$ cat src/rtl/scanline_sequencer.sv
// -----------------------------------------------------------------------------
// scanline_sequencer
//   Top-level controller for the increment-term calculator (L_kn = 2k+1+B_n).
//   It walks one full sector scan. For each scanline it loads R_0 and the line
//   angle, pulses configure, and then steps through every scan point. Each
//   point's term vector goes to the downstream consumer over a valid/ready
//   handshake. The calculator ack, and final_scanpoint with it, is issued only
//   after the consumer has taken the point.
//
// Optional feature (macro SEQ_WATCHDOG_EN):
//   Adds a WAIT_RDY watchdog. If calc_ready does not arrive within WDOG_CYCLES
//   cycles, the block pulses calc_rst, sets a sticky error flag and aborts the
//   scan without a done pulse. With the macro undefined, calc_rst and error are
//   tied to 0 and WAIT_RDY waits indefinitely.
//
// Ports:
//   clk, rst              clock, synchronous active-high reset
//   start                 one-cycle request to begin a sector scan
//   r0_cfg                R_0 applied to every line
//   angle_start           angle of line 0
//   angle_step            angle increment per line (wraps modulo 2^DW_ANGLE)
//   num_points            points per line
//   num_lines             lines per sector
//   calc_configure        configure pulse to calculator
//   calc_ack              ack pulse to calculator
//   calc_final_scanpoint  last-point flag, valid with calc_ack
//   calc_r_0, calc_angle  line parameters to calculator
//   calc_rst              calculator reset (watchdog abort only)
//   calc_ready            calculator result ready
//   point_valid           term vector valid to consumer
//   point_ready           consumer accepts
//   point_idx, line_idx   current point k and current line
//   busy                  scan in progress
//   done                  one-cycle pulse when the sector is complete
//   error                 sticky watchdog flag
// -----------------------------------------------------------------------------
module scanline_sequencer #(
  parameter int unsigned DW_INPUT  = 8,
  parameter int unsigned DW_ANGLE  = 8,
  parameter int unsigned DW_POINTS = 10,
  parameter int unsigned DW_LINES  = 8
`ifdef SEQ_WATCHDOG_EN
  ,
  parameter int unsigned WDOG_CYCLES = 1024
`endif
) (
  input  logic                 clk,
  input  logic                 rst,
  input  logic                 start,
  input  logic [DW_INPUT-1:0]  r0_cfg,
  input  logic [DW_ANGLE-1:0]  angle_start,
  input  logic [DW_ANGLE-1:0]  angle_step,
  input  logic [DW_POINTS-1:0] num_points,
  input  logic [DW_LINES-1:0]  num_lines,
  output logic                 calc_configure,
  output logic                 calc_ack,
  output logic                 calc_final_scanpoint,
  output logic [DW_INPUT-1:0]  calc_r_0,
  output logic [DW_ANGLE-1:0]  calc_angle,
  output logic                 calc_rst,
  input  logic                 calc_ready,
  output logic                 point_valid,
  input  logic                 point_ready,
  output logic [DW_POINTS-1:0] point_idx,
  output logic [DW_LINES-1:0]  line_idx,
  output logic                 busy,
  output logic                 done,
  output logic                 error
);

  typedef enum logic [2:0] {
    S_IDLE      = 3'd0,
    S_CONFIG    = 3'd1,
    S_WAIT_RDY  = 3'd2,
    S_PRESENT   = 3'd3,
    S_ACK       = 3'd4,
    S_NEXT_LINE = 3'd5,
    S_FINISH    = 3'd6
  } state_t;

  state_t               state;
  logic [DW_ANGLE-1:0]  step_q;
  logic [DW_POINTS-1:0] num_points_q;
  logic [DW_LINES-1:0]  num_lines_q;

  logic start_ok_c;
  logic last_point_c;
  logic last_line_c;
  logic wdog_expire_c;

  // A scan is accepted only from IDLE with both counts non-zero.
  assign start_ok_c   = (state == S_IDLE) && start &&
                        (num_points != '0) && (num_lines != '0);
  assign last_point_c = (point_idx == (num_points_q - DW_POINTS'(1)));
  assign last_line_c  = (line_idx  == (num_lines_q  - DW_LINES'(1)));

`ifdef SEQ_WATCHDOG_EN
  localparam int unsigned WDOG_W = $clog2(WDOG_CYCLES + 1);

  logic [WDOG_W-1:0] wdog_cnt;

  // Fires on the WDOG_CYCLES-th consecutive WAIT_RDY cycle without calc_ready.
  assign wdog_expire_c = (state == S_WAIT_RDY) && !calc_ready &&
                         (wdog_cnt == WDOG_W'(WDOG_CYCLES - 1));

  // Watchdog counter, calculator reset pulse and sticky error flag.
  always_ff @(posedge clk) begin
    if (rst) begin
      wdog_cnt <= '0;
      calc_rst <= 1'b0;
      error    <= 1'b0;
    end else begin
      calc_rst <= wdog_expire_c;
      if (state == S_WAIT_RDY && !calc_ready && !wdog_expire_c) begin
        wdog_cnt <= wdog_cnt + WDOG_W'(1);
      end else begin
        wdog_cnt <= '0;
      end
      if (wdog_expire_c) begin
        error <= 1'b1;
      end else if (start_ok_c) begin
        error <= 1'b0;
      end
    end
  end
`else
  assign wdog_expire_c = 1'b0;
  assign calc_rst      = 1'b0;
  assign error         = 1'b0;
`endif

  // Main sequencer FSM. All outputs are registered. Pulse outputs default low
  // each cycle and are raised on entry into the state that owns them.
  always_ff @(posedge clk) begin
    if (rst) begin
      state                <= S_IDLE;
      step_q               <= '0;
      num_points_q         <= '0;
      num_lines_q          <= '0;
      calc_configure       <= 1'b0;
      calc_ack             <= 1'b0;
      calc_final_scanpoint <= 1'b0;
      calc_r_0             <= '0;
      calc_angle           <= '0;
      point_valid          <= 1'b0;
      point_idx            <= '0;
      line_idx             <= '0;
      busy                 <= 1'b0;
      done                 <= 1'b0;
    end else begin
      calc_configure       <= 1'b0;
      calc_ack             <= 1'b0;
      calc_final_scanpoint <= 1'b0;
      done                 <= 1'b0;

      case (state)
        S_IDLE: begin
          if (start_ok_c) begin
            step_q         <= angle_step;
            num_points_q   <= num_points;
            num_lines_q    <= num_lines;
            calc_r_0       <= r0_cfg;
            calc_angle     <= angle_start;
            point_idx      <= '0;
            line_idx       <= '0;
            busy           <= 1'b1;
            calc_configure <= 1'b1;
            state          <= S_CONFIG;
          end else if (start) begin
            // Empty sector: report completion without touching the calculator.
            done <= 1'b1;
          end
        end

        S_CONFIG: begin
          state <= S_WAIT_RDY;
        end

        S_WAIT_RDY: begin
          if (calc_ready) begin
            point_valid <= 1'b1;
            state       <= S_PRESENT;
          end else if (wdog_expire_c) begin
            busy  <= 1'b0;
            state <= S_IDLE;
          end
        end

        S_PRESENT: begin
          if (point_ready) begin
            point_valid          <= 1'b0;
            calc_ack             <= 1'b1;
            calc_final_scanpoint <= last_point_c;
            state                <= S_ACK;
          end
        end

        S_ACK: begin
          if (!last_point_c) begin
            point_idx <= point_idx + DW_POINTS'(1);
            state     <= S_WAIT_RDY;
          end else if (last_line_c) begin
            done  <= 1'b1;
            busy  <= 1'b0;
            state <= S_FINISH;
          end else begin
            point_idx  <= '0;
            line_idx   <= line_idx + DW_LINES'(1);
            calc_angle <= calc_angle + step_q;
            state      <= S_NEXT_LINE;
          end
        end

        // One quiet cycle lets the calculator settle back to idle.
        S_NEXT_LINE: begin
          calc_configure <= 1'b1;
          state          <= S_CONFIG;
        end

        S_FINISH: begin
          state <= S_IDLE;
        end

        default: begin
          state <= S_IDLE;
        end
      endcase
    end
  end

endmodule

$ cat config.mk
export PLATFORM = ihp-sg13g2
export DESIGN_NAME = scanline_sequencer
export DESIGN_NICKNAME = d
export VERILOG_FILES = /design/src/rtl/scanline_sequencer.sv
export SDC_FILE = /design/constraint.sdc
export NUM_CORES = 1
export LEC_CHECK = 0
export BUFFER_PORTS_ARGS = -buffer_cell sg13g2_buf_2
export CAP_MARGIN = 20
export CORE_MARGIN = 20
export CORE_UTILIZATION = 50
export DETAILED_ROUTE_END_ITERATION = 10
export PLACE_DENSITY = 0.82
export SYNTH_ARGS = -nofsm -noshare
export SYNTH_HDL_FRONTEND = slang
export SYNTH_SLANG_ARGS = --single-unit
$ cat constraint.sdc
create_clock -name clk -period 4.4 [get_ports clk]
set_input_delay 0.44 -clock clk [delete_from_list [all_inputs] [get_ports clk]]
set_output_delay 0.44 -clock clk [all_outputs]
set_load 0.02 [all_outputs]
; ---- Yosys cells after proc, flatten, opt, wreduce, memory -nomap -nowiden
; Index checks and enable logic that the tools add are counted.
[classes]
n_addsub = 5
n_eq_ne = 14
n_mux = 33
bitwise = 2
n_reduce_logical = 16
[ops]
columns = operator, count
row1 = 8-bit two-way mux, 6
row2 = 8-bit case mux with 2 select lines, 2
row3 = 10-bit two-way mux, 3
row4 = 10-bit case mux with 2 select lines, 1
row5 = 3-bit case mux with 6 select lines, 1
row6 = 3-bit two-way mux, 4
row7 = "2-bit inequality test, second input constant", 6
row8 = 1-bit two-way mux, 11
row9 = "10-bit by 1-bit adder with 10-bit output, second input constant", 1
row10 = 10-bit equality test, 1
row11 = 10-bit nonzero test, 1
row12 = "10-bit by 1-bit subtractor with 10-bit output, second input constant", 1
row13 = 3-bit AND reduction, 3
row14 = "8-bit by 1-bit adder with 8-bit output, second input constant", 1
row15 = 8-bit adder, 1
row16 = 8-bit equality test, 1
row17 = 1-bit case mux with 2 select lines, 4
row18 = 4-bit AND reduction, 2
row19 = 8-bit nonzero test, 1
row20 = "8-bit by 1-bit subtractor with 8-bit output, second input constant", 1
row21 = "3-bit by 2-bit equality test with 1-bit output, second input constant", 2
row22 = "3-bit equality test, second input constant", 2
row23 = 2-bit nonzero test, 2
row24 = "3-bit by 1-bit equality test with 1-bit output, second input constant", 1
row25 = 8 further kinds, 11
[totals]
reg_bits = 69
input_bits = 47
out_inout_bits = 42
elab_cells = 84

; ---- Depth between registers and ports, before layout
; Gate-level depths: netlist (run 1).
[depth]
depth_word = 6
depth_mapped = 11
mapped_depth_nobuf = 8

; ---- Least setup slack after synthesis (run 1)
; No wires, ideal clock.
[synth_timing]
path_kind = reg-to-reg
start = register num_points_q[0]
end = register line_idx[7]
setup_ns = 0.122
t_arrival_ns = 1.563
t_required_ns = 4.278
slack_ns = 2.715
path_stages_with_launch = 11
path_buffers = 2
period_less_slack_ns = 1.685
cell_sequence = dfrbpq_1 -> buf_8 -> nor4_2 -> xnor2_1 -> a221oi_1 -> or3_1 -> nor4_2 -> a21oi_2 -> buf_8 -> nor3_2 -> mux2_1
[synth_between]
elab_chain_cells = 4
[synth_rtl]
columns = item, line
row1 = from (decl), 83  ; logic [DW_POINTS-1:0] num_points_q;
row2 = from (signal assigned), 160  ; num_points_q <= num_points;
row3 = 10-bit by 1-bit subtractor with 10-bit output, 94  ; assign last_point_c = (point_idx == (num_points_q - DW_POINTS'(1)));
row4 = 10-bit equality test, 94
row5 = 2-bit inequality test (no line), --
row6 = 4-bit AND reduction (no line), --
row7 = to (signal assigned), 208  ; line_idx <= line_idx + DW_LINES'(1);
row8 = to (decl), 65  ; output logic [DW_LINES-1:0] line_idx,
; No other way between the ends.
; A chain may end at the register's enable or synchronous reset.

; ---- Final worst setup path (run 1)
; Same ends and word-level chain as after synthesis.

==> flow_metrics.py, run 1 <==
metrics = {
    "status": {
        "status": "complete, but fails checks",
        "violations": "max-fanout violations",
    },
    "clock_tree": {
        "cts_buffers": 17,
        "hold_buffers": 0,
        "cts_tree": "built",
        "clockBufferDepth": 2,
        "cts_resized": 0,
        "path_clk_slew_ns": 0.03,
        "cts.htree.levels": 4,
        "cts-root-buf": "buf_4",
        "clkLatencyLatePin_ns": 0.34,
        "post-cts-setup-buffers": 0,
        "cts.sinks": 69,
    },
    "route": {
        "drtIter0Drc": 247,
        "firstDrtPassIters": 4,
        "vias_per_cell": 5.81,
        "wl_metal4_um": 883,
        "drt-metal2-wl_mm": 8.76,
        "routed_wirelength_mm": 16.1,
        "wl_per_cell_um": 22.5,
        "via_count": 4169,
        "drc": 0,
        "metal3_length_mm": 6.45,
        "ant_nets": 0,
    },
    "final_layout": {
        "final_util_pct": 62.5,
        "regArea_sq_mm": 0.00338,
        "area_growth_pct": 20.5,
        "drive_above_1_share_pct": 15.3,
        "nets": 755,
        "n_fill_cell": 795,
        "multi_input_area_sq_mm": 0.00396,
        "n_antenna_cell": 0,
    },
    "yosys": {
        "yosysWarningCount": 1,
        "syn_area_sq_mm": 0.00784,
        "ys_ff_latch": 69,
        "avgSynthCellArea_sq_um": 14.5,
        "seq_area_frac_synth_pct": 43.1,
        "synthDistinctLibCells": 34,
        "synthCells": 542,
        "synth_ff_type": "dfrbpq_1",
    },
    "floorplan": {
        "coreArea_sq_mm": 0.0151,
        "start_util_pct": 51.9,
        "rows": 32,
        "die_area_sq_mm": 0.0273,
        "io_pins": 89,
        "die_h_um": 165,
        "tap-cell-count": 0,
        "die-width_um": 165,
    },
    "critical_path": {
        "crit_fanout": 7,
        "worst_ep_required_time_ns": 4.62,
        "critPathKind": "reg -> reg",
        "cp-start-kind": "flip-flop",
        "critPathCaptureType": "flip-flop",
        "arrival_ns": 2.34,
    },
    "placed_design": {
        "io_buffers": 86,
        "post-dp-hpwl_mm": 12.8,
        "post-place-ws_ns": 2.32,
        "gp_congestion": 0.516,
    },
    "worst_hold_path": {
        "hp-class": "in -> reg",
    },
    "sta": {
        "drv_fanout": 1,
        "grt_setup_unrepaired": "no",
        "slew_headroom_pct": 85.0,
        "setup_viol": 0,
        "period_share_pct": 48.2,
        "skew_ns": 0.00426,
        "setup_ws_ns": 2.28,
        "drv_slew": 0,
        "fmax_ghz": 0.472,
        "hold_ws_ns": 0.275,
        "worst_pin_slew_ns": 0.377,
        "finalHoldViolations": 0,
        "min_period_ns": 2.12,
        "tns_ns": 0,
    },
    "global_route": {
        "grt_use_total_pct": 8.19,
        "grt_antenna_before_repair": 0,
        "grt_pass1_vias": 4032,
        "gr-total-overflow": 0,
        "grt_pass1_wl_mm": 25.6,
        "grt_max_degree": 17,
    },
    "pwr": {
        "p_switching_uw": 535,
        "powerDensity_mw_per_mm2": 210,
        "vdd_ir_drop_max_uv": 3500,
        "pwr-share-comb_pct": 23.9,
        "p_seq_share_pct": 52.6,
        "clock_power_share_pct": 23.4,
        "p_int_uw": 1450,
        "leakage_uw": 0.396,
        "switching_share_pct": 27.0,
    },
    "job": {
        "drv_cap": 0,
    },
}
## state kept, by name, summed over array words and instances (netlist names)
name,cells
num_points_q,10
point_valid,1
calc_final_scanpoint,1
calc_angle,8
state,3
num_lines_q,8
calc_configure,1
calc_ack,1
calc_r_0,8
point_idx,10
step_q,8
done,1
busy,1
line_idx,8
## kinds of logic (layout without fill, tap and decap cells)
kind of cell           count (synthesis)  in the layout  share of synthesized area (%)
XOR/XNOR                              19             19                           3.52
multiplexers                          11             11                           2.55
buffers and inverters                 62            168                           6.16
AND/OR/NAND/NOR                      256            256                           29.2
flip-flops                            69             69                           43.1
other                                  2             71                          0.185
AO/OA/AOI/OAI                        123            123                           15.3
## metal layers
metal	up-vias	global-route usage [%]	share of wire (%)
Metal5	-	0	0
Metal4	0	0.236	5.5
Metal3	145	11.5	40
Metal1	2176	-	-
Metal2	1848	22.3	54
## worst paths after layout
check / start / end / slack, ns / cells past startpoint
worst max-delay path: num_points_q[0] / line_idx[7] / 2.28 / 10
worst min-delay path: angle_step[1] / step_q[1] / 0.27 / 3
worst max register to register: num_points_q[0] / line_idx[7] / 2.28 / 10
worst min register to register: calc_r_0[0] / calc_r_0[0] / 0.30 / 2
## worst max-delay path: stages, from the launching register on
cell      delay [ns]
dfrbpq_1        0.23
nor4_2          0.27
xnor2_1         0.15
a221oi_1        0.12
or3_1           0.20
nor4_2          0.27
a21oi_2         0.15
buf_1           0.15
buf_1           0.16
nor3_2          0.12
mux2_1          0.18
## power groups by stage
stage	Clock [uW]	Combinational, uW	Sequential [uW]
after floorplan	0	349	1050
after global placement	0	452	1050
after detailed placement	0	469	1050
after CTS	474	473	1040
after global routing	499	525	1050
final	465	475	1040
## placed cells by master (no fill, tap or decap), types with 6 or more instances in the layout
master / instances
o21ai_1: 29
buf_2: 86
mux2_1: 11
nor2b_1: 13
nand2_1: 97
dfrbpq_1: 69
a22oi_1: 6
nand2b_1: 8
inv_1: 32
nand4_1: 6
a221oi_1: 8
tiehi: 69
xnor2_1: 16
and3_1: 6
nand3_1: 16
buf_8: 16
nor4_1: 12
nor3_1: 20
and2_1: 21
buf_1: 33
or3_1: 14
a21oi_1: 73
nor2_1: 28
## stage by stage
stage,area [sq um],power [uW],cells
2_1_floorplan,8340,1390,611
3_5_place_dp,8990,1520,689
4_1_cts,9440,1990,717
5_1_grt,9440,2080,717
6_report,9440,1980,717
3_3_place_gp,8990,1500,689
## cell type report
| cell class | instances | area share, % |
|---|---|---|
| inverter | 21 | 1.21 |
| multi-input combinational | 409 | 41.9 |
| clock inverter | 11 | 0.634 |
| tie | 71 | 5.46 |
| timing repair buffer | 119 | 10.8 |
| clock buffer | 17 | 4.15 |
| sequential | 69 | 35.8 |
## cell usage after synthesis (6+ instances only)
| library cell | count | area (sq um) |
|---|---|---|
| a21oi_1 | 73 | 662 |
| a221oi_1 | 8 | 116 |
| a22oi_1 | 6 | 65.1 |
| and2_1 | 21 | 191 |
| and3_1 | 6 | 76.2 |
| buf_1 | 32 | 232 |
| dfrbpq_1 | 69 | 3380 |
| inv_1 | 21 | 114 |
| mux2_1 | 11 | 200 |
| nand2_1 | 97 | 704 |
| nand2b_1 | 8 | 72.6 |
| nand3_1 | 16 | 145 |
| nand4_1 | 6 | 65.3 |
| nor2_1 | 28 | 203 |
| nor2b_1 | 13 | 118 |
| nor3_1 | 20 | 181 |
| nor4_1 | 12 | 131 |
| o21ai_1 | 29 | 263 |
| or3_1 | 14 | 178 |
| xnor2_1 | 16 | 232 |
Note: power is estimated with default switching activity, not from simulation.
==> inputs of run 2 (changes only) <==
clock period = 1.95 ns   (was 4.4 ns; I/O delays follow)
==> run 2 against run 1 <==
Against the previous run: die area is the same; worst hold slack lost 0.25 ns; highest routed layer is now Metal5; largest cell class unchanged; via count up 0.12%; utilization grew 1.1 points; clock skew shrank 0.00068 ns; sequential share of layout area shrank 0.62 points; sequential cell count unchanged; sequential power rose by 130%; power up 130%; register-to-register slack worse by 2.1 ns; critical endpoint unchanged; the flow still finishes with violations (max-fanout violations); maximum frequency up 17%.
==> flow_metrics.py, run 2 (synthesized netlist as in run 1, its figures left out) <==
metrics = {
    "pwr": {
        "leakage_uw": 0.388,
        "vdd_ir_drop_max_uv": 13500,
        "powerDensity_mw_per_mm2": 469,
    },
    "final_layout": {
        "nets": 772,
        "multi_input_area_sq_mm": 0.00396,
        "area_growth_pct": 22.6,
        "layout_commonest_cell": "nand2_1",
        "regArea_sq_mm": 0.00338,
        "top_regs": "num_points_q x10, point_idx x10",
        "final_area_sq_mm": 0.00961,
        "n_fill_cell": 799,
        "final_cell_mix": "nand2_1, buf_2, a21oi_1",
        "n_antenna_cell": 0,
        "drive_above_1_share_pct": 15.8,
    },
    "route": {
        "via_count": 4174,
        "ant_nets": 0,
        "vias_per_cell": 5.69,
        "wl_per_cell_um": 22.4,
        "routed_wirelength_mm": 16.4,
        "firstDrtPassIters": 4,
        "drtIter0Drc": 179,
        "drc": 0,
    },
    "worst_hold_path": {
        "holdPathEnd": "num_points_q[9]",
        "min_from": "rst",
        "hp-class": "in -> reg",
        "holdPathStages": 2,
    },
    "floorplan": {
        "start_util_pct": 51.9,
        "io_pins": 89,
        "die_area_sq_mm": 0.0273,
        "coreArea_sq_mm": 0.0151,
        "die_h_um": 165,
        "rows": 32,
        "die-width_um": 165,
        "tap-cell-count": 0,
    },
    "sta": {
        "drv_slew": 0,
        "grt_setup_unrepaired": "no",
        "period_share_pct": 92.7,
        "worst_pin_slew_ns": 0.325,
        "setup_viol": 0,
        "drv_fanout": 1,
        "fmax_ghz": 0.553,
        "skew_ns": 0.00358,
        "min_period_ns": 1.81,
        "tns_ns": 0,
        "slew_headroom_pct": 87.0,
        "finalHoldViolations": 0,
    },
    "clock_tree": {
        "cts_tree": "built",
        "clockBufferDepth": 2,
        "cts-root-buf": "buf_4",
        "cts_buffers": 17,
        "clkLatencyLatePin_ns": 0.34,
        "path_clk_slew_ns": 0.03,
        "cts.htree.levels": 4,
        "cts_resized": 0,
        "cts.sinks": 69,
    },
    "job": {
        "drv_cap": 0,
    },
    "global_route": {
        "grt_pass1_wl_mm": 25.3,
        "grt_antenna_before_repair": 0,
        "grt_use_total_pct": 8.20,
        "grt_pass1_vias": 4013,
        "grt_max_degree": 17,
        "gr-total-overflow": 0,
    },
    "critical_path": {
        "critPathCaptureType": "flip-flop",
        "cp-start-kind": "flip-flop",
        "worst_ep_required_time_ns": 2.17,
        "critPathKind": "reg -> reg",
        "rr_worst_depth": 10,
        "arrival_ns": 2.03,
        "crit_fanout": 8,
        "r2r_slack_ns": 0.14,
        "reg2reg_to": "line_idx[7]",
        "r2r_start": "num_points_q[1]",
    },
    "placed_design": {
        "gp_congestion": 0.516,
        "dpl_cell_area_sq_mm": 0.00904,
        "io_buffers": 86,
        "post-dp-hpwl_mm": 13.1,
    },
    "status": {
        "violations": "max-fanout violations",
        "status": "complete, but fails checks",
    },
}
-- run 2: per-stage QoR --
stage	worst slack [ns]	hold WS (ns)	power [uW]	util, %	cells
2_1_floorplan	0.265	0.278	3150	-	611
3_3_place_gp	0.165	0.286	3390	59.9	696
3_5_place_dp	0.109	0.292	3440	59.9	696
4_1_cts	0.0901	0.00800	4500	62.9	724
5_1_grt	0.00779	0.00134	4720	63.6	734
6_report	0.142	0.0214	4510	63.6	734
-- run 2: layer usage --
metal   GRT usage [%]  routed length, um  vias up
Metal5              0                 14        -
Metal3           11.4               6300      133
Metal1              -                  -     2214
Metal4          0.236                696        2
Metal2           22.6               9400     1825
-- run 2: worst max-delay path by stage --
| stage | from | endpoint | slack, ns | depth (start not counted) |
|---|---|---|---|---|
| after detailed placement | num_points_q[0] | point_idx[6] | 0.11 | 9 |
| after CTS | num_points_q[0] | point_idx[1] | 0.09 | 9 |
| after global placement | num_lines_q[0] | point_idx[5] | 0.16 | 8 |
| after floorplan | num_points_q[0] | line_idx[7] | 0.27 | 10 |
| final | num_points_q[1] | line_idx[7] | 0.14 | 10 |
| after global routing | calc_angle[1] | calc_angle[7] | 0.008 | 8 |
-- run 2: final cells by class --
| cell class | instances | area share (%) |
|---|---|---|
| clock buffers | 17 | 4.08 |
| clock inverters | 11 | 0.623 |
| inverters | 21 | 1.19 |
| multi-input cells | 409 | 41.2 |
| flip-flops and latches | 69 | 35.2 |
| tie cells | 71 | 5.36 |
| repair buffers | 136 | 12.4 |
-- run 2: power breakdown --
part / switching (uW) / internal, uW
registers: 147 / 2210
logic: 657 / 447
clock network: 412 / 635
total: 1220 / 3290
-- run 2: worst max-delay path, stage by stage (launching register included) --
cell	delay, ns
dfrbpq_1	0.23
nor4_2	0.24
buf_2	0.14
and3_1	0.13
mux2_1	0.10
a21oi_1	0.10
nor4_2	0.16
a21oi_2	0.15
buf_2	0.15
nor3_2	0.12
mux2_1	0.18
-- run 2: timing repair --
item | CTS | global route
setup buffers | 0 | 7
endpoints found under the setup margin | 0 | 14
endpoints found under the hold margin | 0 | 3
hold buffers | 0 | 3
